Note: the PDK is modified. The flow below ran on IHP SG13G2 with a modified .lib file, in which the cells' delays, pin capacitances and power were randomly rescaled. The results are therefore not those of the original IHP SG13G2. The other PDK files (.lef, .gds, wire RC) are unchanged.

`config.mk`:
```
export PLATFORM = ihp-sg13g2
export DESIGN_NAME = byte_decode_stream
export DESIGN_NICKNAME = d
export VERILOG_FILES = /design/src/rtl/byte_decode_pkg.sv /design/src/rtl/byte_decode_stream_bit_accumulator.sv /design/src/rtl/byte_decode_stream.sv
export SDC_FILE = /design/constraint.sdc
export NUM_CORES = 1
export LEC_CHECK = 0
export BUFFER_PORTS_ARGS = -buffer_cell sg13g2_buf_2
export CELL_PAD_IN_SITES_DETAIL_PLACEMENT = 1
export CELL_PAD_IN_SITES_GLOBAL_PLACEMENT = 2
export CORE_ASPECT_RATIO = 0.6
export CORE_MARGIN = 35
export CORE_UTILIZATION = 40
export CTS_CLUSTER_SIZE = 8
export DETAILED_ROUTE_END_ITERATION = 8
export LIB_FILES = /design/modified/sg13g2_stdcell_typ_1p20V_25C.lib
export PLACE_DENSITY_LB_ADDON = 0.1
export SLEW_MARGIN = 20
export SYNTH_ARGS = -nofsm -noshare
export SYNTH_HDL_FRONTEND = slang
export SYNTH_SLANG_ARGS = --single-unit
```
`constraint.sdc`:
```
create_clock -name clk -period 3.13 [get_ports clk]
set_clock_uncertainty 0.1 [all_clocks]
set_input_delay 0.4695 -clock clk [delete_from_list [all_inputs] [get_ports clk]]
set_output_delay 0.4695 -clock clk [all_outputs]
set_load 0.01 [all_outputs]
```
`src/rtl/byte_decode_pkg.sv`:
```
// byte_decode_pkg: shared constants and types for the streaming ByteDecode_d unit.
// Imported by the accumulator and the top level.
package byte_decode_pkg;

    localparam int N_COEF = 256;
    localparam int D_MAX  = 12;
    localparam int Q      = 3329;
    localparam int BUF_W  = D_MAX + 8;

    localparam int DW   = $clog2(D_MAX + 1);
    localparam int CW   = $clog2(BUF_W + 1);
    localparam int BL_W = $clog2(N_COEF * D_MAX / 8 + 1);
    localparam int CC_W = $clog2(N_COEF + 1);

    typedef enum logic [1:0] {
        IDLE,
        RUN,
        DONE
    } state_t;

    typedef logic [D_MAX-1:0] coef_t;
    typedef logic [DW-1:0]    d_t;
    typedef logic [CW-1:0]    cnt_t;

    // Bytes needed for one job of width d (N_COEF is a multiple of 8).
    function automatic logic [BL_W-1:0] bytes_for(input d_t d);
        return BL_W'((N_COEF / 8) * int'(d));
    endfunction

endpackage

```
`src/rtl/byte_decode_stream_bit_accumulator.sv`:
```
// bit_accumulator: narrow LSB-first bit buffer.
// Bytes land above the valid bits; coefficients leave from bit 0.
module bit_accumulator
    import byte_decode_pkg::*;
(
    input  logic             clk,
    input  logic             rst_n,
    input  logic             clr,
    input  logic             push,
    input  logic             pop,
    input  logic [7:0]       din,
    input  d_t               d,
    output logic [BUF_W-1:0] acc,
    output cnt_t             bit_cnt
);

    logic [BUF_W-1:0] shifted;
    logic [BUF_W-1:0] placed;
    cnt_t             base;

    // Shift out a popped coefficient first, then place the new byte on top.
    always_comb begin
        shifted = pop ? (acc >> d) : acc;
        base    = pop ? (bit_cnt - cnt_t'(d)) : bit_cnt;
        placed  = '0;
        if (push) begin
            placed = BUF_W'(din) << base;
        end
    end

    // Buffer and fill level; bits above bit_cnt are always zero.
    always_ff @(posedge clk) begin
        if (!rst_n) begin
            acc     <= '0;
            bit_cnt <= '0;
        end else if (clr) begin
            acc     <= '0;
            bit_cnt <= '0;
        end else begin
            acc     <= shifted | placed;
            bit_cnt <= base + (push ? cnt_t'(8) : cnt_t'(0));
        end
    end

endmodule

```
`src/rtl/byte_decode_stream.sv`:
```
// byte_decode_stream: streaming ByteDecode_d, bytes in, d-bit coefficients out.
// Holds the job FSM, byte/coefficient counters and the mod-Q stage.
module byte_decode_stream
    import byte_decode_pkg::*;
(
    input  logic             clk,
    input  logic             rst_n,
    input  logic             start,
    input  logic [DW-1:0]    cfg_d,
    input  logic             in_valid,
    output logic             in_ready,
    input  logic [7:0]       in_byte,
    output logic             out_valid,
    input  logic             out_ready,
    output logic [D_MAX-1:0] out_coef,
    output logic             busy,
    output logic             done,
    output logic             err
);

    state_t           state;
    d_t               d_q;
    logic [BL_W-1:0]  bytes_left;
    logic [CC_W-1:0]  coef_cnt;
    logic [BUF_W-1:0] acc;
    cnt_t             bit_cnt;
    logic             cfg_ok;
    logic             start_ok;
    logic             push;
    logic             pop;
    coef_t            mask;
    coef_t            raw;

    assign cfg_ok   = (cfg_d != '0) && (cfg_d <= d_t'(D_MAX));
    assign start_ok = (state == IDLE) && start && cfg_ok;

    assign in_ready  = (state == RUN) && (bytes_left != '0)
                     && (bit_cnt <= cnt_t'(BUF_W - 8));
    assign out_valid = (state == RUN) && (bit_cnt >= cnt_t'(d_q));

    assign push = in_valid && in_ready;
    assign pop  = out_valid && out_ready;

    bit_accumulator u_acc (
        .clk     (clk),
        .rst_n   (rst_n),
        .clr     (start_ok),
        .push    (push),
        .pop     (pop),
        .din     (in_byte),
        .d       (d_q),
        .acc     (acc),
        .bit_cnt (bit_cnt)
    );

    // Low d bits of the buffer, with a single conditional subtract at d = D_MAX.
    always_comb begin
        mask     = ~({D_MAX{1'b1}} << d_q);
        raw      = acc[D_MAX-1:0] & mask;
        out_coef = raw;
        if ((d_q == d_t'(D_MAX)) && (raw >= coef_t'(Q))) begin
            out_coef = raw - coef_t'(Q);
        end
    end

    // Job FSM with registered busy/done/err pulses.
    always_ff @(posedge clk) begin
        if (!rst_n) begin
            state      <= IDLE;
            d_q        <= '0;
            bytes_left <= '0;
            coef_cnt   <= '0;
            busy       <= 1'b0;
            done       <= 1'b0;
            err        <= 1'b0;
        end else begin
            done <= 1'b0;
            err  <= 1'b0;
            unique case (state)
                IDLE: begin
                    if (start && cfg_ok) begin
                        state      <= RUN;
                        d_q        <= cfg_d;
                        bytes_left <= bytes_for(cfg_d);
                        coef_cnt   <= '0;
                        busy       <= 1'b1;
                    end else if (start) begin
                        err <= 1'b1;
                    end
                end
                RUN: begin
                    if (push) begin
                        bytes_left <= bytes_left - 1'b1;
                    end
                    if (pop) begin
                        coef_cnt <= coef_cnt + 1'b1;
                        if (coef_cnt == CC_W'(N_COEF - 1)) begin
                            state <= DONE;
                            busy  <= 1'b0;
                            done  <= 1'b1;
                        end
                    end
                end
                DONE: begin
                    state <= IDLE;
                end
                default: begin
                    state <= IDLE;
                end
            endcase
        end
    end

endmodule

```
`ihp-sg13g2_excerpts/config.mk`:
```
# Excerpt of ihp-sg13g2/config.mk
# The design's config.mk overrides what is set with ?=.
export DONT_USE_CELLS += \
sg13g2_lgcp_1 \
sg13g2_sighold \
sg13g2_slgcp_1 \
sg13g2_dfrbp_2
export MIN_ROUTING_LAYER    ?= Metal2
export MAX_ROUTING_LAYER    ?= Metal5
```
`ihp-sg13g2_excerpts/tech.lef`:
```
# Excerpt of ihp-sg13g2/lef/sg13g2_tech.lef
LAYER Metal1
  TYPE ROUTING ;
  DIRECTION HORIZONTAL ;
  PITCH 0.42 ;
  WIDTH 0.16 ;
END Metal1
LAYER Metal2
  TYPE ROUTING ;
  DIRECTION VERTICAL ;
  PITCH 0.48 ;
  WIDTH 0.20 ;
END Metal2
LAYER Metal3
  TYPE ROUTING ;
  DIRECTION HORIZONTAL ;
  PITCH 0.42 ;
  WIDTH 0.20 ;
END Metal3
LAYER Metal4
  TYPE ROUTING ;
  DIRECTION VERTICAL ;
  PITCH 0.48 ;
  WIDTH 0.20 ;
END Metal4
LAYER Metal5
  TYPE ROUTING ;
  DIRECTION HORIZONTAL ;
  PITCH 0.42 ;
  WIDTH 0.20 ;
END Metal5
# Excerpt of ihp-sg13g2/lef/sg13g2_stdcell.lef
SITE CoreSite
  CLASS CORE ;
  SIZE 0.48 BY 3.78 ;
END CoreSite
```
`ihp-sg13g2_excerpts/setRC.tcl`:
```
# Excerpt of ihp-sg13g2/setRC.tcl
# kohm/um and pF/um, for estimates until the routed wires are extracted.
set_layer_rc -layer Metal2 -resistance 2.53519E-03 -capacitance 1.69121E-04
set_layer_rc -layer Metal3 -resistance 1.54329E-03 -capacitance 1.82832E-04
set_layer_rc -layer Metal4 -resistance 6.31424E-04 -capacitance 1.66454E-04
set_layer_rc -layer Metal5 -resistance 6.84051E-04 -capacitance 8.57431E-05
set_wire_rc -signal -resistance 2.07259E-03 -capacitance 1.73072E-04
set_wire_rc -clock -resistance 2.48603E-03 -capacitance 1.44812E-04
```
`ihp-sg13g2_excerpts/modified/cells.lib`:
```
/* Modified .lib (not the original IHP SG13G2 values) */
/* An excerpt, not the whole library; the values are the modified ones that the flow read. Cells:
   for some kinds of gate, the type with the most instances after synthesis (run 1). Some cells of
   the worst setup path after synthesis (run 1) are included. Some of that path's arcs have their
   delay table, with only the index points near the path's slews and loads. Where several tables fit
   an arc's edges, the slowest sets its delay; tables that set no delay on this path are left out.
   The other tables are samples, cut to their first index points. Everything else is left out. */
/* /design/modified/sg13g2_stdcell_typ_1p20V_25C.lib (modified) */
library (sg13g2_stdcell_typ_1p20V_25C) {
  delay_model : table_lookup;
  capacitive_load_unit (1,pf);
  leakage_power_unit : "1pW";
  time_unit : "1ns";
  voltage_unit : "1V";
  nom_voltage : 1.2;
  power_lut_template (POWER_7x7ds1) {
    variable_1 : input_transition_time;
    variable_2 : total_output_net_capacitance;
  }
  lu_table_template (TIMING_DELAY_7x7ds1) {
    variable_1 : input_net_transition;
    variable_2 : total_output_net_capacitance;
  }
  power_lut_template (passive_POWER_7x1ds1) {
    variable_1 : input_transition_time;
  }
  cell (sg13g2_a21oi_1) {
    area : 9.072;
    cell_leakage_power : 76.6996;
    pin (Y) {
      direction : "output";
      function : "!((A1*A2)+B1)";
    }
    pin (A1) {
      direction : "input";
      capacitance : 0.00358656;
    }
    pin (A2) {
      direction : "input";
      capacitance : 0.00362889;
    }
    pin (B1) {
      direction : "input";
      capacitance : 0.00342517;
    }
  }
  cell (sg13g2_a221oi_1) {
    area : 14.5152;
    pin (Y) {
      direction : "output";
      function : "!((A1*A2)+(B1*B2)+C1)";
      timing () {
        related_pin : "A2";
        timing_sense : negative_unate;
        timing_type : combinational;
        when : "(A1 * B1 * !B2 * !C1)";
        cell_rise (TIMING_DELAY_7x7ds1) {
          index_1 ("0.0186, 0.0966");
          index_2 ("0.001, 0.0234, 0.039");
          values ( \
            "0.115062, 0.308731, 0.441844", \
            "0.144421, 0.339309, 0.472623" \
          );
        }
      }
    }
    pin (A1) {
      direction : "input";
      capacitance : 0.00353019;
    }
    pin (A2) {
      direction : "input";
      capacitance : 0.00357294;
    }
    pin (B1) {
      direction : "input";
      capacitance : 0.00348019;
    }
    pin (B2) {
      direction : "input";
      capacitance : 0.0035945;
    }
    pin (C1) {
      direction : "input";
      capacitance : 0.00339852;
    }
  }
  cell (sg13g2_and2_1) {
    area : 9.072;
    cell_leakage_power : 155.499;
    pin (X) {
      direction : "output";
      function : "(A*B)";
    }
    pin (A) {
      direction : "input";
      capacitance : 0.00251713;
    }
    pin (B) {
      direction : "input";
      capacitance : 0.00251076;
    }
  }
  cell (sg13g2_and3_1) {
    area : 12.7008;
    pin (X) {
      direction : "output";
      function : "(A*B*C)";
      timing () {
        related_pin : "C";
        timing_sense : positive_unate;
        timing_type : combinational;
        cell_fall (TIMING_DELAY_7x7ds1) {
          index_1 ("0.0966, 0.174, 0.3294");
          index_2 ("0.001, 0.0234, 0.039");
          values ( \
            "0.10437, 0.16199, 0.196421", \
            "0.129662, 0.188615, 0.223125", \
            "0.166796, 0.228929, 0.263455" \
          );
        }
      }
    }
    pin (A) {
      direction : "input";
      capacitance : 0.00251036;
    }
    pin (B) {
      direction : "input";
      capacitance : 0.00248927;
    }
    pin (C) {
      direction : "input";
      capacitance : 0.00249726;
    }
  }
  cell (sg13g2_buf_1) {
    area : 7.2576;
    cell_leakage_power : 77.2219;
    pin (X) {
      direction : "output";
      function : "A";
      timing () {
        related_pin : "A";
        timing_sense : positive_unate;
        timing_type : combinational;
        cell_fall (TIMING_DELAY_7x7ds1) {
          index_1 ("0.0186, 0.0966");
          index_2 ("0.001, 0.0234");
          values ( \
            "0.0458475, 0.0938652", \
            "0.0743687, 0.123658" \
          );
        }
      }
    }
    pin (A) {
      direction : "input";
      capacitance : 0.00233129;
    }
  }
  cell (sg13g2_dfrbpq_1) {
    area : 48.9888;
    cell_leakage_power : 418.623;
    pin (Q) {
      direction : "output";
      function : "IQ";
      timing () {
        related_pin : "CLK";
        timing_sense : non_unate;
        timing_type : rising_edge;
        cell_fall (TIMING_DELAY_7x7ds1) {
          index_1 ("0.0186, 0.0966, 0.174");
          index_2 ("0.001, 0.0234");
          values ( \
            "0.120342, 0.163112", \
            "0.149677, 0.192545", \
            "0.169398, 0.212243" \
          );
        }
      }
    }
    pin (CLK) {
      direction : "input";
      capacitance : 0.00324053;
      internal_power () {
        rise_power (passive_POWER_7x1ds1) {
          index_1 ("0.0186, 0.0966");
          values ( \
            "0.00894791, 0.00863501" \
          );
        }
      }
    }
    pin (D) {
      direction : "input";
      capacitance : 0.00166096;
    }
    pin (RESET_B) {
      direction : "input";
      capacitance : 0.00595139;
    }
    ff (IQ,IQN) {
      clear : "RESET_B'";
      clocked_on : "CLK";
      next_state : "D";
    }
  }
  cell (sg13g2_inv_1) {
    area : 5.4432;
    cell_leakage_power : 38.432;
    pin (Y) {
      direction : "output";
      function : "!(A)";
      timing () {
        related_pin : "A";
        timing_sense : negative_unate;
        timing_type : combinational;
        cell_rise (TIMING_DELAY_7x7ds1) {
          index_1 ("0.0186, 0.0966");
          index_2 ("0.001, 0.0234");
          values ( \
            "0.0117219, 0.0483912", \
            "0.022705, 0.072606" \
          );
        }
      }
    }
    pin (A) {
      direction : "input";
      capacitance : 0.00226529;
    }
  }
  cell (sg13g2_mux2_1) {
    area : 18.144;
    cell_leakage_power : 256.193;
    pin (X) {
      direction : "output";
      function : "(!S*A0)+(S*A1)";
      timing () {
        related_pin : "A0";
        timing_sense : positive_unate;
        timing_type : combinational;
        cell_rise (TIMING_DELAY_7x7ds1) {
          index_1 ("0.0186, 0.0966, 0.174");
          index_2 ("0.001, 0.0234");
          values ( \
            "0.0513233, 0.0972002", \
            "0.0743939, 0.120487", \
            "0.0900933, 0.136767" \
          );
        }
      }
      internal_power () {
        related_pin : "S";
        rise_power (POWER_7x7ds1) {
          index_1 ("0.0186, 0.0966, 0.174");
          index_2 ("0.001, 0.0234, 0.039");
          values ( \
            "0.00707988, 0.00737675, 0.0073982", \
            "0.00700864, 0.00729045, 0.007336", \
            "0.0069843, 0.00721089, 0.00725894" \
          );
        }
      }
    }
    pin (A0) {
      direction : "input";
      capacitance : 0.00300299;
    }
    pin (A1) {
      direction : "input";
      capacitance : 0.00311538;
    }
    pin (S) {
      direction : "input";
      capacitance : 0.00545433;
    }
  }
  cell (sg13g2_nand2_1) {
    area : 7.2576;
    cell_leakage_power : 65.8089;
    pin (Y) {
      direction : "output";
      function : "!(A*B)";
    }
    pin (A) {
      direction : "input";
      capacitance : 0.00288593;
    }
    pin (B) {
      direction : "input";
      capacitance : 0.00297812;
    }
  }
  cell (sg13g2_nand4_1) {
    area : 10.8864;
    pin (Y) {
      direction : "output";
      function : "!(A*B*C*D)";
      timing () {
        related_pin : "C";
        timing_sense : negative_unate;
        timing_type : combinational;
        cell_fall (TIMING_DELAY_7x7ds1) {
          index_1 ("0.0966, 0.174");
          index_2 ("0.001, 0.0234");
          values ( \
            "0.0754848, 0.206713", \
            "0.0883894, 0.225482" \
          );
        }
      }
    }
    pin (A) {
      direction : "input";
      capacitance : 0.00287103;
    }
    pin (B) {
      direction : "input";
      capacitance : 0.00301034;
    }
    pin (C) {
      direction : "input";
      capacitance : 0.00302907;
    }
    pin (D) {
      direction : "input";
      capacitance : 0.00299934;
    }
  }
  cell (sg13g2_nor2_1) {
    area : 7.2576;
    cell_leakage_power : 54.7295;
    pin (Y) {
      direction : "output";
      function : "!(A+B)";
      internal_power () {
        related_pin : "B";
        rise_power (POWER_7x7ds1) {
          index_1 ("0.0186, 0.0966");
          index_2 ("0.001, 0.0234, 0.039");
          values ( \
            "0.00148145, 0.00175854, 0.0017602", \
            "0.00142613, 0.00159055, 0.00161411" \
          );
        }
      }
    }
    pin (A) {
      direction : "input";
      capacitance : 0.00243254;
    }
    pin (B) {
      direction : "input";
      capacitance : 0.00233525;
    }
  }
  cell (sg13g2_nor2b_1) {
    area : 9.072;
    pin (Y) {
      direction : "output";
      function : "!(A+!B_N)";
      timing () {
        related_pin : "B_N";
        timing_sense : positive_unate;
        timing_type : combinational;
        cell_rise (TIMING_DELAY_7x7ds1) {
          index_1 ("0.0966, 0.174");
          index_2 ("0.001, 0.0234, 0.039");
          values ( \
            "0.100158, 0.225136, 0.310703", \
            "0.12064, 0.24579, 0.331326" \
          );
        }
      }
    }
    pin (A) {
      direction : "input";
      capacitance : 0.00233878;
    }
    pin (B_N) {
      direction : "input";
      capacitance : 0.00181274;
    }
  }
  cell (sg13g2_o21ai_1) {
    area : 9.072;
    cell_leakage_power : 117.775;
    pin (Y) {
      direction : "output";
      function : "!((A1+A2)*B1)";
      timing () {
        related_pin : "A1";
        timing_sense : negative_unate;
        timing_type : combinational;
        cell_rise (TIMING_DELAY_7x7ds1) {
          index_1 ("0.0186, 0.0966");
          index_2 ("0.001, 0.0234, 0.039");
          values ( \
            "0.0668415, 0.223627, 0.330984", \
            "0.0953483, 0.256032, 0.363672" \
          );
        }
      }
    }
    pin (A1) {
      direction : "input";
      capacitance : 0.00320297;
    }
    pin (A2) {
      direction : "input";
      capacitance : 0.00317357;
    }
    pin (B1) {
      direction : "input";
      capacitance : 0.00304915;
    }
  }
  cell (sg13g2_or2_1) {
    area : 9.072;
    cell_leakage_power : 70.0859;
    pin (X) {
      direction : "output";
      function : "(A+B)";
      timing () {
        related_pin : "A";
        timing_sense : positive_unate;
        timing_type : combinational;
        cell_fall (TIMING_DELAY_7x7ds1) {
          index_1 ("0.0186, 0.0966");
          index_2 ("0.001, 0.0234, 0.039");
          values ( \
            "0.0537824, 0.0912781, 0.112174", \
            "0.070811, 0.108784, 0.129698" \
          );
        }
      }
    }
    pin (A) {
      direction : "input";
      capacitance : 0.00207375;
    }
    pin (B) {
      direction : "input";
      capacitance : 0.00192958;
    }
  }
  cell (sg13g2_tiehi) {
    area : 7.2576;
    cell_leakage_power : 65.034;
    pin (L_HI) {
      direction : "output";
      function : "1";
    }
  }
  cell (sg13g2_xnor2_1) {
    area : 14.5152;
    cell_leakage_power : 206.453;
    pin (Y) {
      direction : "output";
      function : "!(A^B)";
      timing () {
        related_pin : "A";
        timing_sense : non_unate;
        timing_type : combinational;
        cell_rise (TIMING_DELAY_7x7ds1) {
          index_1 ("0.0186, 0.0966");
          index_2 ("0.001, 0.0234");
          values ( \
            "0.0380773, 0.13049", \
            "0.0573565, 0.153008" \
          );
        }
      }
    }
    pin (A) {
      direction : "input";
      capacitance : 0.00500339;
    }
    pin (B) {
      direction : "input";
      capacitance : 0.0045286;
    }
  }
}
```
Results with the modified .lib:
Cells and area after synthesis (run 1), for the excerpt's cell types
- cells by type (library cell ; number ; total area (um^2)):
    nor2_1 ; 65 ; 471.7
    nand2_1 ; 54 ; 391.9
    dfrbpq_1 ; 52 ; 2547.4
    mux2_1 ; 51 ; 925.3
    a21oi_1 ; 50 ; 453.6
    o21ai_1 ; 44 ; 399.2
    buf_1 ; 39 ; 283.0
    nor2b_1 ; 34 ; 308.4
    and2_1 ; 27 ; 244.9
    inv_1 ; 24 ; 130.6
    a221oi_1 ; 18 ; 261.3
    or2_1 ; 9 ; 81.6
    nand4_1 ; 8 ; 87.1
    and3_1 ; 7 ; 88.9
    xnor2_1 ; 6 ; 87.1
    tiehi ; 1 ; 7.3
    types not in the excerpt (20) ; 122 ; 1621.2
    all cells ; 611 ; 8390.8

Worst setup path after synthesis (run 1), arc by arc
Ideal clock, no wire load.
- path kind: reg-to-output
- launch clock arrival: 0.0000 ns
- arc by arc (library cell ; pins ; transitions ; input transition (ns) ; output load (pF) ; cell delay (ns) ; output arrival (ns)):
    dfrbpq_1 ; CLK -> Q ; rise -> fall ; 0.0000 ; 0.0114 ; 0.1332 ; 0.1332
    buf_2 ; A -> X ; fall -> fall ; 0.0346 ; 0.0273 ; 0.0904 ; 0.2236
    or2_1 ; A -> X ; fall -> fall ; 0.0470 ; 0.0060 ; 0.0684 ; 0.2920
    o21ai_1 ; A1 -> Y ; fall -> rise ; 0.0213 ; 0.0070 ; 0.1100 ; 0.4019
    nor2b_1 ; B_N -> Y ; rise -> rise ; 0.1068 ; 0.0113 ; 0.1605 ; 0.5624
    nand4_1 ; C -> Y ; rise -> fall ; 0.1092 ; 0.0080 ; 0.1188 ; 0.6811
    nand2_1 ; B -> Y ; fall -> rise ; 0.0925 ; 0.0074 ; 0.0531 ; 0.7342
    a21oi_1 ; A2 -> Y ; rise -> fall ; 0.0407 ; 0.0196 ; 0.1285 ; 0.8627
    and3_1 ; C -> X ; fall -> fall ; 0.1292 ; 0.0023 ; 0.1184 ; 0.9811
    buf_1 ; A -> X ; fall -> fall ; 0.0225 ; 0.0134 ; 0.0739 ; 1.0550
    a221oi_1 ; A2 -> Y ; fall -> rise ; 0.0440 ; 0.0032 ; 0.1438 ; 1.1987
    a21o_1 ; B1 -> X ; rise -> rise ; 0.1094 ; 0.0100 ; 0.1144 ; 1.3131
- arrival time: 1.3131 ns
- data required time: 2.5605 ns
- path slack: 1.2474 ns

Results with the modified .lib:
==> results of run 1 <==
==> synthesized netlist by cell type, drive strengths merged <==
| cell type | n | area, um^2 |
|---|---|---|
| nor2 | 67 | 494 |
| buf | 55 | 533 |
| nand2 | 54 | 392 |
| dfrbpq | 52 | 2550 |
| mux2 | 51 | 925 |
| a21oi | 50 | 454 |
| o21ai | 44 | 399 |
| nor2b | 35 | 321 |
| and2 | 29 | 267 |
| inv | 24 | 131 |
| a22oi | 22 | 239 |
| a221oi | 18 | 261 |
| nor3 | 17 | 154 |
| a21o | 15 | 191 |
| nand2b | 11 | 99.8 |
| or2 | 9 | 81.6 |
| and3 | 8 | 102 |
| mux4 | 8 | 305 |
| nand3 | 8 | 72.6 |
| nand4 | 8 | 87.1 |
| nand3b | 6 | 76.2 |
| xnor2 | 6 | 87.1 |
| nor4 | 5 | 54.4 |
| or3 | 3 | 38.1 |
| xor2 | 3 | 43.5 |
| and4 | 1 | 14.5 |
| or4 | 1 | 14.5 |
| tiehi | 1 | 7.26 |
==> per-layer routing <==
metal   vias up  routed length [um]  track usage
Metal5        -                   9            0
Metal1     2298                   -            -
Metal4        2                 394            0
Metal2     2151               10000        0.129
Metal3       83               11700        0.121
==> worst max-delay path by stage <==
| stage | start | to | slack, ns | depth (start not counted) |
|---|---|---|---|---|
| after floorplan | d_q[2]$_SDFFE_PN0P_ | out_coef[6] | 1.25 | 11 |
| after global placement | out_ready | u_acc.acc[9]$_SDFF_PP0_ | 0.96 | 11 |
| after global routing | d_q[3]$_SDFFE_PN0P_ | out_coef[6] | 0.60 | 11 |
| final | d_q[3]$_SDFFE_PN0P_ | out_coef[6] | 0.76 | 9 |
| after CTS | d_q[1]$_SDFFE_PN0P_ | out_coef[6] | 0.74 | 12 |
| after detailed placement | out_ready | u_acc.acc[9]$_SDFF_PP0_ | 0.85 | 11 |
==> per-stage QoR <==
| stage | cell area, um^2 | setup slack (ns) | hold WS [ns] | util |
|---|---|---|---|---|
| 6_report | 9100 | 0.765 | 0.160 | 0.460 |
| 3_5_place_dp | 8830 | 0.853 | 0.152 | 0.447 |
| 5_1_grt | 9100 | 0.596 | 0.167 | 0.460 |
| 2_1_floorplan | 8760 | 1.25 | 0.129 | - |
| 4_1_cts | 9100 | 0.739 | 0.159 | 0.460 |
| 3_3_place_gp | 8830 | 0.962 | 0.145 | 0.447 |
==> cell type report <==
| class | instances | area (um^2) | area share |
|---|---|---|---|
| multi-input combinational | 479 | 5170 | 0.568 |
| timing repair buffer | 74 | 601 | 0.0660 |
| clock buffer | 13 | 270 | 0.0297 |
| tie | 52 | 377 | 0.0415 |
| inverter | 24 | 131 | 0.0144 |
| sequential | 52 | 2550 | 0.280 |
==> flip-flops by register name, indices dropped and copies added, names as in the netlist <==
register and count:
bytes_left 9, state 2, d_q 4, busy 1, err 1, coef_cnt 9
done 1, u_acc.acc 20, u_acc.bit_cnt 5
==> kinds of logic after synthesis <==
group,share of synthesized area
xor+xnor,0.0156
buf+inv,0.0791
other cells,0.000865
mux,0.147
flops,0.304
simple gates,0.270
compound gates,0.184
==> worst reg2reg max path: stages (launching register included) <==
cell and delay, ns:
sg13g2_dfrbpq_1 0.17, sg13g2_buf_1 0.16, sg13g2_buf_1 0.20, sg13g2_buf_1 0.15
sg13g2_nor3_1 0.07, sg13g2_a221oi_1 0.20, sg13g2_a221oi_1 0.23, sg13g2_nor2b_1 0.34
sg13g2_inv_1 0.14, sg13g2_nor3_1 0.22, sg13g2_a21oi_1 0.07, sg13g2_nor2_1 0.06
==> power by group through the flow <==
stage          sequential [W]  clock, W  combinational [W]
2_1_floorplan        0.000766         0           0.000183
3_3_place_gp         0.000774         0           0.000238
3_5_place_dp         0.000775         0           0.000245
4_1_cts              0.000768  0.000386           0.000247
5_1_grt              0.000770  0.000406           0.000278
6_report             0.000768  0.000376           0.000250
==> impl_table.tex, run 1 <==
\begin{tabular}{lr}
\hline
Metric & Value \\
\hline
\multicolumn{2}{l}{\textbf{Clock tree}} \\
TritonCTS clock tree & built \\
Buffer count from post-CTS setup fixing & 0 \\
Maximum root-to-sink buffer count & 2 \\
Source-to-sink clock delay at the later pin of the worst-skew pair & 0.15 ns \\
Maximum level of the CTS H-tree & 3 \\
Count of instances resized after the clock tree is built & 0 \\
Clk slew on worst S/H paths & 0.03 ns \\
CTS Root Buffer Type & sg13g2\_buf\_8 \\
Number of sinks driven by the clock tree & 52 \\
Hold buffers post-CTS & 0 \\
TritonCTS Buffers & 9 \\
\multicolumn{2}{l}{\textbf{GRT}} \\
Number of antenna violations at the first check in global routing & 0 \\
Total overflow reported by the global router & 0 \\
Number of global-route vias before repair & 4,915 \\
Largest net degree at the start of global routing & 9 \\
Total routing usage reported by global routing & 0.0625 \\
First-pass GRT wire length & 34.2 mm \\
\multicolumn{2}{l}{\textbf{Power}} \\
Sequential group share of total power & 0.551 \\
Static leakage & 674 nW \\
Net Sw Frac & 0.273 \\
Clock Power Share & 0.270 \\
Net switching component of the power & 0.000380 W \\
Power density over the cells & 153 nW/um\^{}2 \\
Total power draw & 0.00139 W \\
Proportion of power drawn by combinational gates & 0.179 \\
Maximum vdd ir drop & 1490 uV \\
Internal portion of total power & 0.00101 W \\
\multicolumn{2}{l}{\textbf{Critical path}} \\
Setup CP Type & flip-flop to output pin \\
Maximum fanout count along the critical path & 8 \\
Worst R2R Setup Slack & 0.92 ns \\
Cell breakdown of the critical path & buf\_1 -> buf\_1 -> and3\_1 -> nand3\_1 -> a21oi\_1 -> and3\_1 -> a221oi\_1 -> a21o\_1 -> buf\_2 \\
Capturing point of the worst reg2reg path & u\_acc.acc[19]\$\_SDFF\_PP0\_ \\
Critical Path Sink Type & output pin \\
Critical path buffers and inverters & 3 \\
Highest-delay cell along the critical path & sg13g2\_a21oi\_1 \\
Family with the most delay on the worst path & simple AND/OR/NAND/NOR gates \\
Worst stage delay on the critical path & 0.27 ns \\
Nature of the critical path startpoint & flip-flop \\
Startpoint of the worst-slack reg-to-reg timing path & d\_q[3]\$\_SDFFE\_PN0P\_ \\
Logic depth of the worst register-to-register path & 11 \\
Critical Path RT & 2.56 ns \\
Worst path arrival time & 1.80 ns \\
\multicolumn{2}{l}{\textbf{STA}} \\
Number of max-fanout violations in the final report & 0 \\
Final number of hold-violating endpoints & 0 \\
Highest achievable clock rate & 0.423 GHz \\
Number of pins with negative max-slew slack in the final report & 0 \\
Final number of setup-violating endpoints & 0 \\
Unrepaired setup endpoints after global routing & false \\
Max-slew headroom at the worst pin & 0.799 \\
Worst Max-Slew Pin Slew & 0.505 ns \\
Sum Neg Setup Slack & 0 ns \\
Min cycle time layout & 2.37 ns \\
Final worst-path cycle share & 0.756 \\
\multicolumn{2}{l}{\textbf{Drt}} \\
Antenna viol nets, final & 0 \\
Initial detailed-routing violation count & 219 \\
Detailed Routing Iterations Pass 1 & 4 \\
Number of DRC violations after detailed routing & 0 \\
Number of vias in the routed layout & 4,534 \\
Via-per-instance ratio & 6.53 \\
Overall routed net length & 22.2 mm \\
Post-detailed-route wirelength per cell & 32.0 um \\
\multicolumn{2}{l}{\textbf{Cells and area}} \\
Most frequent cells in the layout & sg13g2\_nor2\_1, sg13g2\_nand2\_1, sg13g2\_dfrbpq\_1, sg13g2\_tiehi, sg13g2\_mux2\_1 \\
Layout-stage area growth over the synthesis result & 8.43\% \\
Antenna Diode Count & 0 \\
Finished Layout Cells & 694 \\
Post-layout nets & 709 \\
Ratio of cells with drive above 1 in the final layout & 0.0778 \\
Most common cell after layout, fill and taps aside & sg13g2\_nor2\_1 \\
Count of filler cells inserted in the layout & 1,451 \\
\multicolumn{2}{l}{\textbf{Floorplan}} \\
Die outline width & 257 um \\
Placement row count & 28 \\
Overall die height & 182 um \\
\# Taps & 0 \\
Placeable core area & 19,800 um\^{}2 \\
Area enclosed by the die boundary & 46,800 um\^{}2 \\
Starting Density & 0.425 \\
Ports placed on the boundary & 34 \\
\multicolumn{2}{l}{\textbf{Placed design}} \\
Detailed Place HPWL & 18.3 mm \\
Number of buffers added on ports & 33 \\
Routability cong. & 0.501 \\
DP Cell Count & 681 \\
\multicolumn{2}{l}{\textbf{Synth}} \\
Yosys synthesis warning count & 1 \\
Instance count of the mapped netlist & 611 \\
Post-synthesis cell type count & 36 \\
Average cell area after synthesis & 13.7 um\^{}2 \\
Synthesized cell area & 8390 um\^{}2 \\
Flip-flop and latch count after synthesis & 52 \\
Sequential element share of the synthesized area & 0.304 \\
\multicolumn{2}{l}{\textbf{Hold path}} \\
Beginning of the worst hold path & busy\$\_SDFFE\_PN0P\_ \\
Worst-case hold path end point & busy\$\_SDFFE\_PN0P\_ \\
Hold Path Stages & 2 \\
Hold Crit Class & flip-flop to flip-flop \\
\multicolumn{2}{l}{\textbf{Outcome}} \\
Run status & finished, final reports clean \\
\multicolumn{2}{l}{\textbf{Flow run}} \\
Total of max-cap violations & 0 \\
\hline
\end{tabular}
(Power assumes the default switching activity.)
==> inputs of run 2 (changes only) <==
CORE_UTILIZATION = 36   (was 40)
clock period = 2.1 ns   (was 3.13 ns; I/O delays follow)
Results with the modified .lib:
==> run 2 against run 1 <==
Die area grew 7.4%; combinational power grew 53%; core utilization shrank 4.7 points; global-route usage shrank 0.33 points; setup slack lost 0.64 ns; total power grew 50%; largest power group unchanged; routed wire length grew 2.8%; critical endpoint is now u_acc.acc[11]$_SDFF_PP0_; clock power grew 51%.
==> impl_table.tex, run 2 (synthesis gave the netlist of run 1 again) <==
\begin{tabular}{lr}
\hline
Metric & Value \\
\hline
\multicolumn{2}{l}{\textbf{Cells and area}} \\
Finished Layout Cells & 712 \\
Post-layout nets & 727 \\
Most frequent cells in the layout & sg13g2\_nor2\_1, sg13g2\_buf\_1, sg13g2\_nand2\_1 \\
Register with the most flip-flops & u\_acc.acc \\
Final core utilization & 0.414 \\
Most common cell after layout, fill and taps aside & sg13g2\_nor2\_1 \\
Count of filler cells inserted in the layout & 1,648 \\
Layout-stage area growth over the synthesis result & 10.1\% \\
Largest regs & u\_acc.acc (20), bytes\_left (9), coef\_cnt (9) \\
Antenna Diode Count & 0 \\
Number of flip-flops under the largest register name & 20 \\
Ratio of cells with drive above 1 in the final layout & 0.0787 \\
Multi-input logic area & 5180 um\^{}2 \\
Area of all sequential standard cells & 2550 um\^{}2 \\
\multicolumn{2}{l}{\textbf{GRT}} \\
First-pass GRT wire length & 35.1 mm \\
Number of antenna violations at the first check in global routing & 0 \\
Total overflow reported by the global router & 0 \\
Number of global-route vias before repair & 5,036 \\
Largest net degree at the start of global routing & 9 \\
Total routing usage reported by global routing & 0.0592 \\
\multicolumn{2}{l}{\textbf{Clock tree}} \\
CTS Root Buffer Type & sg13g2\_buf\_8 \\
TritonCTS Buffers & 9 \\
Number of sinks driven by the clock tree & 52 \\
Maximum level of the CTS H-tree & 3 \\
TritonCTS clock tree & built \\
Clk slew on worst S/H paths & 0.03 ns \\
Source-to-sink clock delay at the later pin of the worst-skew pair & 0.16 ns \\
Hold buffers post-CTS & 0 \\
Maximum root-to-sink buffer count & 2 \\
\multicolumn{2}{l}{\textbf{STA}} \\
Min cycle time layout & 1.97 ns \\
Sum Neg Setup Slack & 0 ns \\
Number of pins with negative max-slew slack in the final report & 0 \\
Unrepaired setup endpoints after global routing & false \\
Final worst-path cycle share & 0.939 \\
Highest achievable clock rate & 0.507 GHz \\
Worst Max-Slew Pin Slew & 0.311 ns \\
Max-slew headroom at the worst pin & 0.876 \\
Number of max-fanout violations in the final report & 0 \\
Final number of setup-violating endpoints & 0 \\
Final number of hold-violating endpoints & 0 \\
\multicolumn{2}{l}{\textbf{Drt}} \\
Initial detailed-routing violation count & 178 \\
Via-per-instance ratio & 6.36 \\
Detailed Routing Iterations Pass 1 & 6 \\
Antenna viol nets, final & 0 \\
Number of DRC violations after detailed routing & 0 \\
Number of vias in the routed layout & 4,529 \\
Overall routed net length & 22.8 mm \\
Post-detailed-route wirelength per cell & 32.1 um \\
\multicolumn{2}{l}{\textbf{Critical path}} \\
Cell breakdown of the critical path & nand2b\_1 -> a221oi\_1 -> o21ai\_1 -> buf\_1 -> nor2\_2 -> xnor2\_1 -> buf\_1 -> nor2\_1 -> a221oi\_1 -> a21oi\_1 \\
Critical path buffers and inverters & 2 \\
Setup CP Type & flip-flop to flip-flop \\
Worst stage delay on the critical path & 0.29 ns \\
Startpoint of the worst-slack reg-to-reg timing path & u\_acc.bit\_cnt[1]\$\_SDFF\_PP0\_ \\
Logic depth of the worst register-to-register path & 10 \\
Critical Path Sink Type & flip-flop \\
Nature of the critical path startpoint & flip-flop \\
Worst R2R Setup Slack & 0.13 ns \\
Worst path arrival time & 1.93 ns \\
Critical Path RT & 2.06 ns \\
Maximum fanout count along the critical path & 8 \\
Capturing point of the worst reg2reg path & u\_acc.acc[11]\$\_SDFF\_PP0\_ \\
Family with the most delay on the worst path & compound AO/OA/AOI/OAI gates \\
Highest-delay cell along the critical path & sg13g2\_a221oi\_1 \\
\multicolumn{2}{l}{\textbf{Floorplan}} \\
Ports placed on the boundary & 34 \\
Placeable core area & 22,300 um\^{}2 \\
Area enclosed by the die boundary & 50,300 um\^{}2 \\
\# Taps & 0 \\
Placement row count & 30 \\
Overall die height & 188 um \\
Die outline width & 267 um \\
Starting Density & 0.376 \\
\multicolumn{2}{l}{\textbf{Placed design}} \\
Number of buffers added on ports & 33 \\
Detailed Place HPWL & 18.9 mm \\
DP Cell Count & 696 \\
Routability cong. & 0.500 \\
\multicolumn{2}{l}{\textbf{Outcome}} \\
Run status & finished, final reports clean \\
\multicolumn{2}{l}{\textbf{Power}} \\
Power density over the cells & 227 nW/um\^{}2 \\
Total power draw & 0.00209 W \\
Maximum vdd ir drop & 2040 uV \\
Static leakage & 843 nW \\
\multicolumn{2}{l}{\textbf{Flow run}} \\
Total of max-cap violations & 0 \\
\multicolumn{2}{l}{\textbf{Hold path}} \\
Worst-case hold path end point & coef\_cnt[8]\$\_SDFFE\_PN0P\_ \\
Beginning of the worst hold path & coef\_cnt[8]\$\_SDFFE\_PN0P\_ \\
Hold Path Stages & 2 \\
Hold Crit Class & flip-flop to flip-flop \\
\hline
\end{tabular}
[run 2: cell types whose count changed in the layout (fill, tap and decap cells not counted)]
cell            previous run  this run
sg13g2_buf_2              35        36
sg13g2_nor2b_2             1         2
sg13g2_nor2b_1            34        33
sg13g2_buf_1              39        56
[run 2: stage by stage]
step / cell area (um^2) / hold slack [ns] / setup WS (ns)
global route: 9240 / 0.174 / 0.0184
CTS: 9210 / 0.163 / 0.0777
finish: 9240 / 0.159 / 0.129
floorplan: 8760 / 0.129 / 0.372
detailed placement: 8940 / 0.156 / 0.141
global placement: 8940 / 0.149 / 0.219
[run 2: routing by layer]
metal | track usage | up-vias | wire (um)
Metal5 | 0 | - | 13
Metal4 | 0 | 3 | 344
Metal3 | 0.121 | 64 | 12800
Metal2 | 0.115 | 2132 | 9680
Metal1 | - | 2330 | -
[run 2: how the worst max path moves through the flow]
stage / start / to / slack, ns / cells past startpoint
3_5_place_dp: out_ready / u_acc.acc[8]$_SDFF_PP0_ / 0.14 / 11
3_3_place_gp: out_ready / u_acc.acc[10]$_SDFF_PP0_ / 0.22 / 12
4_1_cts: d_q[1]$_SDFFE_PN0P_ / out_coef[6] / 0.08 / 10
6_report: u_acc.bit_cnt[1]$_SDFF_PP0_ / u_acc.acc[11]$_SDFF_PP0_ / 0.13 / 10
2_1_floorplan: d_q[2]$_SDFFE_PN0P_ / out_coef[6] / 0.37 / 11
5_1_grt: d_q[1]$_SDFFE_PN0P_ / out_coef[6] / 0.02 / 10
[run 2: where the power goes]
part           switching, W  internal [W]
Combinational      0.000257      0.000125
Clock              0.000296      0.000270
Sequential        0.0000258       0.00112
[run 2: what timing repair did]
| action | CTS | global route |
|---|---|---|
| gates resized for setup | 0 | 2 |
| endpoints found under the setup margin | 0 | 4 |
| hold endpoints to repair | 0 | 0 |
| setup buffers | 0 | 3 |
[run 2: cell type report]
class                      instances  share of cell area
clock buffer                      13              0.0293
multi-input combinational        479               0.561
tie                               52              0.0409
timing repair buffer              92              0.0794
inverter                          24              0.0141
sequential                        52               0.276
[run 2: tightest hold or removal path, cell delays in order, from the launching register on]
cell and delay, ns:
sg13g2_dfrbpq_1 0.14, sg13g2_a21oi_1 0.06, sg13g2_nor2b_1 0.03
==> inputs of run 3 (changes only) <==
ABC_AREA = 1   (was unset)
CORE_UTILIZATION = 33   (was 36)
Results with the modified .lib:
==> run 3 against run 2 <==
Total power increased by 95%; setup slack improved by 0.070 ns; combinational power increased to 5.5 times the previous value.
==> impl_table.tex, run 3 <==
\begin{tabular}{lr}
\hline
Metric & Value \\
\hline
\multicolumn{2}{l}{\textbf{GRT}} \\
Total overflow reported by the global router & 0 \\
Number of antenna violations at the first check in global routing & 0 \\
Total routing usage reported by global routing & 0.0567 \\
Grt Metal4 use & 0.000409 \\
Global Route Metal2 Usage & 0.107 \\
Global Route Metal3 Usage & 0.117 \\
Busiest layer in global routing & Metal3 \\
Number of global-route vias before repair & 5,168 \\
Largest net degree at the start of global routing & 9 \\
First-pass GRT wire length & 33.9 mm \\
\multicolumn{2}{l}{\textbf{STA}} \\
Number of pins with negative max-slew slack in the final report & 0 \\
Min cycle time layout & 1.90 ns \\
Number of max-fanout violations in the final report & 0 \\
Max-slew headroom at the worst pin & 0.882 \\
Final worst-path cycle share & 0.905 \\
Worst Max-Slew Pin Slew & 0.297 ns \\
Final number of setup-violating endpoints & 0 \\
Final number of hold-violating endpoints & 0 \\
Sum Neg Setup Slack & 0 ns \\
Highest achievable clock rate & 0.526 GHz \\
\multicolumn{2}{l}{\textbf{Clock tree}} \\
Hold buffers post-CTS & 0 \\
Maximum level of the CTS H-tree & 3 \\
Clk slew on worst S/H paths & 0.03 ns \\
TritonCTS Buffers & 9 \\
Number of sinks driven by the clock tree & 52 \\
CTS Root Buffer Type & sg13g2\_buf\_8 \\
Maximum root-to-sink buffer count & 2 \\
Source-to-sink clock delay at the later pin of the worst-skew pair & 0.16 ns \\
TritonCTS clock tree & built \\
\multicolumn{2}{l}{\textbf{Drt}} \\
Via-per-instance ratio & 5.42 \\
Post-detailed-route wirelength per cell & 26.4 um \\
Number of DRC violations after detailed routing & 0 \\
Overall routed net length & 22.1 mm \\
Antenna viol nets, final & 0 \\
Initial detailed-routing violation count & 130 \\
Detailed Routing Iterations Pass 1 & 4 \\
Number of vias in the routed layout & 4,541 \\
\multicolumn{2}{l}{\textbf{Power}} \\
Power density over the cells & 450 nW/um\^{}2 \\
Net Sw Frac & 0.490 \\
Sequential group share of total power & 0.351 \\
Internal portion of total power & 0.00208 W \\
Static leakage & 923 nW \\
Proportion of power drawn by combinational gates & 0.512 \\
Maximum vdd ir drop & 12,700 uV \\
Clock Power Share & 0.138 \\
Total power draw & 0.00409 W \\
Net switching component of the power & 0.00200 W \\
\multicolumn{2}{l}{\textbf{Hold path}} \\
Beginning of the worst hold path & coef\_cnt[6]\$\_SDFFE\_PN0P\_ \\
Worst-case hold path end point & coef\_cnt[6]\$\_SDFFE\_PN0P\_ \\
Hold Path Stages & 3 \\
Hold Crit Class & flip-flop to flip-flop \\
\multicolumn{2}{l}{\textbf{Synth}} \\
Instance count of the mapped netlist & 727 \\
Largest cells by area after synthesis & sg13g2\_dfrbpq\_1, sg13g2\_nand2\_1, sg13g2\_nand3\_1 \\
Area share of the largest cell type after synthesis & 0.313 \\
Library cell occupying the most area in the post-synthesis netlist & sg13g2\_dfrbpq\_1 \\
Synthesized cell area & 8140 um\^{}2 \\
Dominant synthesized flop cell & sg13g2\_dfrbpq\_1 \\
Yosys synthesis warning count & 1 \\
Average cell area after synthesis & 11.2 um\^{}2 \\
Flip-flop and latch count after synthesis & 52 \\
Synth cell count leaders & sg13g2\_nand2\_1, sg13g2\_inv\_1, sg13g2\_nand3\_1 \\
Sequential element share of the synthesized area & 0.313 \\
Most repeated cell in the gate-level netlist after synthesis & sg13g2\_nand2\_1 \\
Post-synthesis cell type count & 29 \\
\multicolumn{2}{l}{\textbf{Critical path}} \\
Startpoint of the worst-slack reg-to-reg timing path & d\_q[2]\$\_SDFFE\_PN0P\_ \\
Setup CP Type & flip-flop to output pin \\
Worst R2R Setup Slack & 0.29 ns \\
Maximum fanout count along the critical path & 8 \\
Nature of the critical path startpoint & flip-flop \\
Worst path arrival time & 1.49 ns \\
Capturing point of the worst reg2reg path & bytes\_left[1]\$\_SDFFE\_PN0P\_ \\
Critical Path RT & 1.68 ns \\
Critical Path Sink Type & output pin \\
Logic depth of the worst register-to-register path & 16 \\
Launch point of the critical path & d\_q[3]\$\_SDFFE\_PN0P\_ \\
\multicolumn{2}{l}{\textbf{Cells and area}} \\
Largest regs & u\_acc.acc (20), bytes\_left (9), coef\_cnt (9) \\
Area of all sequential standard cells & 2550 um\^{}2 \\
Number of flip-flops under the largest register name & 20 \\
Antenna Diode Count & 0 \\
Most frequent cells in the layout & sg13g2\_nand2\_1, sg13g2\_inv\_1, sg13g2\_nand3\_1 \\
Most common cell after layout, fill and taps aside & sg13g2\_nand2\_1 \\
Count of filler cells inserted in the layout & 1,885 \\
Multi-input logic area & 4480 um\^{}2 \\
Ratio of cells with drive above 1 in the final layout & 0.0967 \\
Final core utilization & 0.382 \\
Layout-stage area growth over the synthesis result & 11.4\% \\
Register with the most flip-flops & u\_acc.acc \\
Post-layout nets & 853 \\
\multicolumn{2}{l}{\textbf{Floorplan}} \\
Placement row count & 31 \\
Ports placed on the boundary & 34 \\
Area enclosed by the die boundary & 52,300 um\^{}2 \\
Starting Density & 0.343 \\
Overall die height & 192 um \\
Die outline width & 273 um \\
Placeable core area & 23,700 um\^{}2 \\
\# Taps & 0 \\
\multicolumn{2}{l}{\textbf{Placed design}} \\
Number of buffers added on ports & 33 \\
Detailed Place HPWL & 19.0 mm \\
Routability cong. & 0.485 \\
\multicolumn{2}{l}{\textbf{Outcome}} \\
Run status & finished, final reports clean \\
\multicolumn{2}{l}{\textbf{Flow run}} \\
Total of max-cap violations & 0 \\
\hline
\end{tabular}
run 3: changes by cell type in the layout (fill, tap and decap cells not counted), sizes merged, moves of 28 or more:
cell / change
a21oi: -37
inv: +110
and2: -28
nand3: +84
nor2: -51
nor2b: -34
nand2: +156
o21ai: +41
mux2: -49
run 3: cells by family after synthesis:
kind of cell | share of synthesized area
buf+inv | 0.137
compound gates | 0.144
flops | 0.313
xor+xnor | 0.0214
other cells | 0.000891
mux | 0.00446
simple gates | 0.379
run 3: through the flow:
stage | hold slack, ns | instance area [um^2] | std cells | worst slack [ns]
detailed placement | 0.139 | 8760 | 822 | 0.231
floorplan | 0.121 | 8510 | 778 | 0.644
CTS | 0.146 | 9030 | 835 | 0.0409
global route | 0.156 | 9080 | 838 | -0.00232
global placement | 0.131 | 8760 | 822 | 0.272
finish | 0.145 | 9080 | 838 | 0.199
run 3: layout make-up:
cell class              instances  share of cell area
inverters                     134              0.0820
clock buffers                  13              0.0298
tie cells                      52              0.0416
repair buffers                 80              0.0720
multi-input cells             507               0.494
flip-flops and latches         52               0.281
run 3: worst max-delay path by stage:
stage / cells past startpoint / to / slack, ns
2_1_floorplan: 19 / out_coef[7] / 0.64
3_3_place_gp: 20 / out_coef[7] / 0.27
3_5_place_dp: 20 / out_coef[7] / 0.23
4_1_cts: 20 / out_coef[7] / 0.04
5_1_grt: 20 / out_coef[7] / -0.002
6_report: 14 / out_coef[7] / 0.20
run 3: power groups by stage:
stage | registers (W) | logic, W | clock network (W)
CTS | 0.00143 | 0.00206 | 0.000582
finish | 0.00143 | 0.00209 | 0.000563
global route | 0.00146 | 0.00236 | 0.000617
floorplan | 0.00138 | 0.00148 | 0
global placement | 0.00144 | 0.00204 | 0
detailed placement | 0.00144 | 0.00204 | 0
run 3: timing repair:
item                       4_1_cts  5_1_grt
hold endpoints to repair         0        0
setup endpoints to repair        0        3
setup buffers                    0        3
resized for setup                0        5
run 3: routing by layer:
metal,vias up,routed length (um)
Metal4,2,122
Metal2,2032,9580
Metal1,2492,-
Metal5,-,88
Metal3,15,12300
run 3: critical path, cell delays in order (launching register included):
cell             delay, ns
sg13g2_dfrbpq_1       0.21
sg13g2_inv_1          0.08
sg13g2_buf_1          0.16
sg13g2_nor3_1         0.21
sg13g2_nand2_1        0.10
sg13g2_nand2_1        0.06
sg13g2_nand2_1        0.05
sg13g2_inv_1          0.02
sg13g2_nand2_1        0.05
sg13g2_inv_1          0.04
sg13g2_nand2_2        0.05
sg13g2_nor2_2         0.07
sg13g2_a21o_1         0.11
sg13g2_o21ai_1        0.05
sg13g2_buf_2          0.08
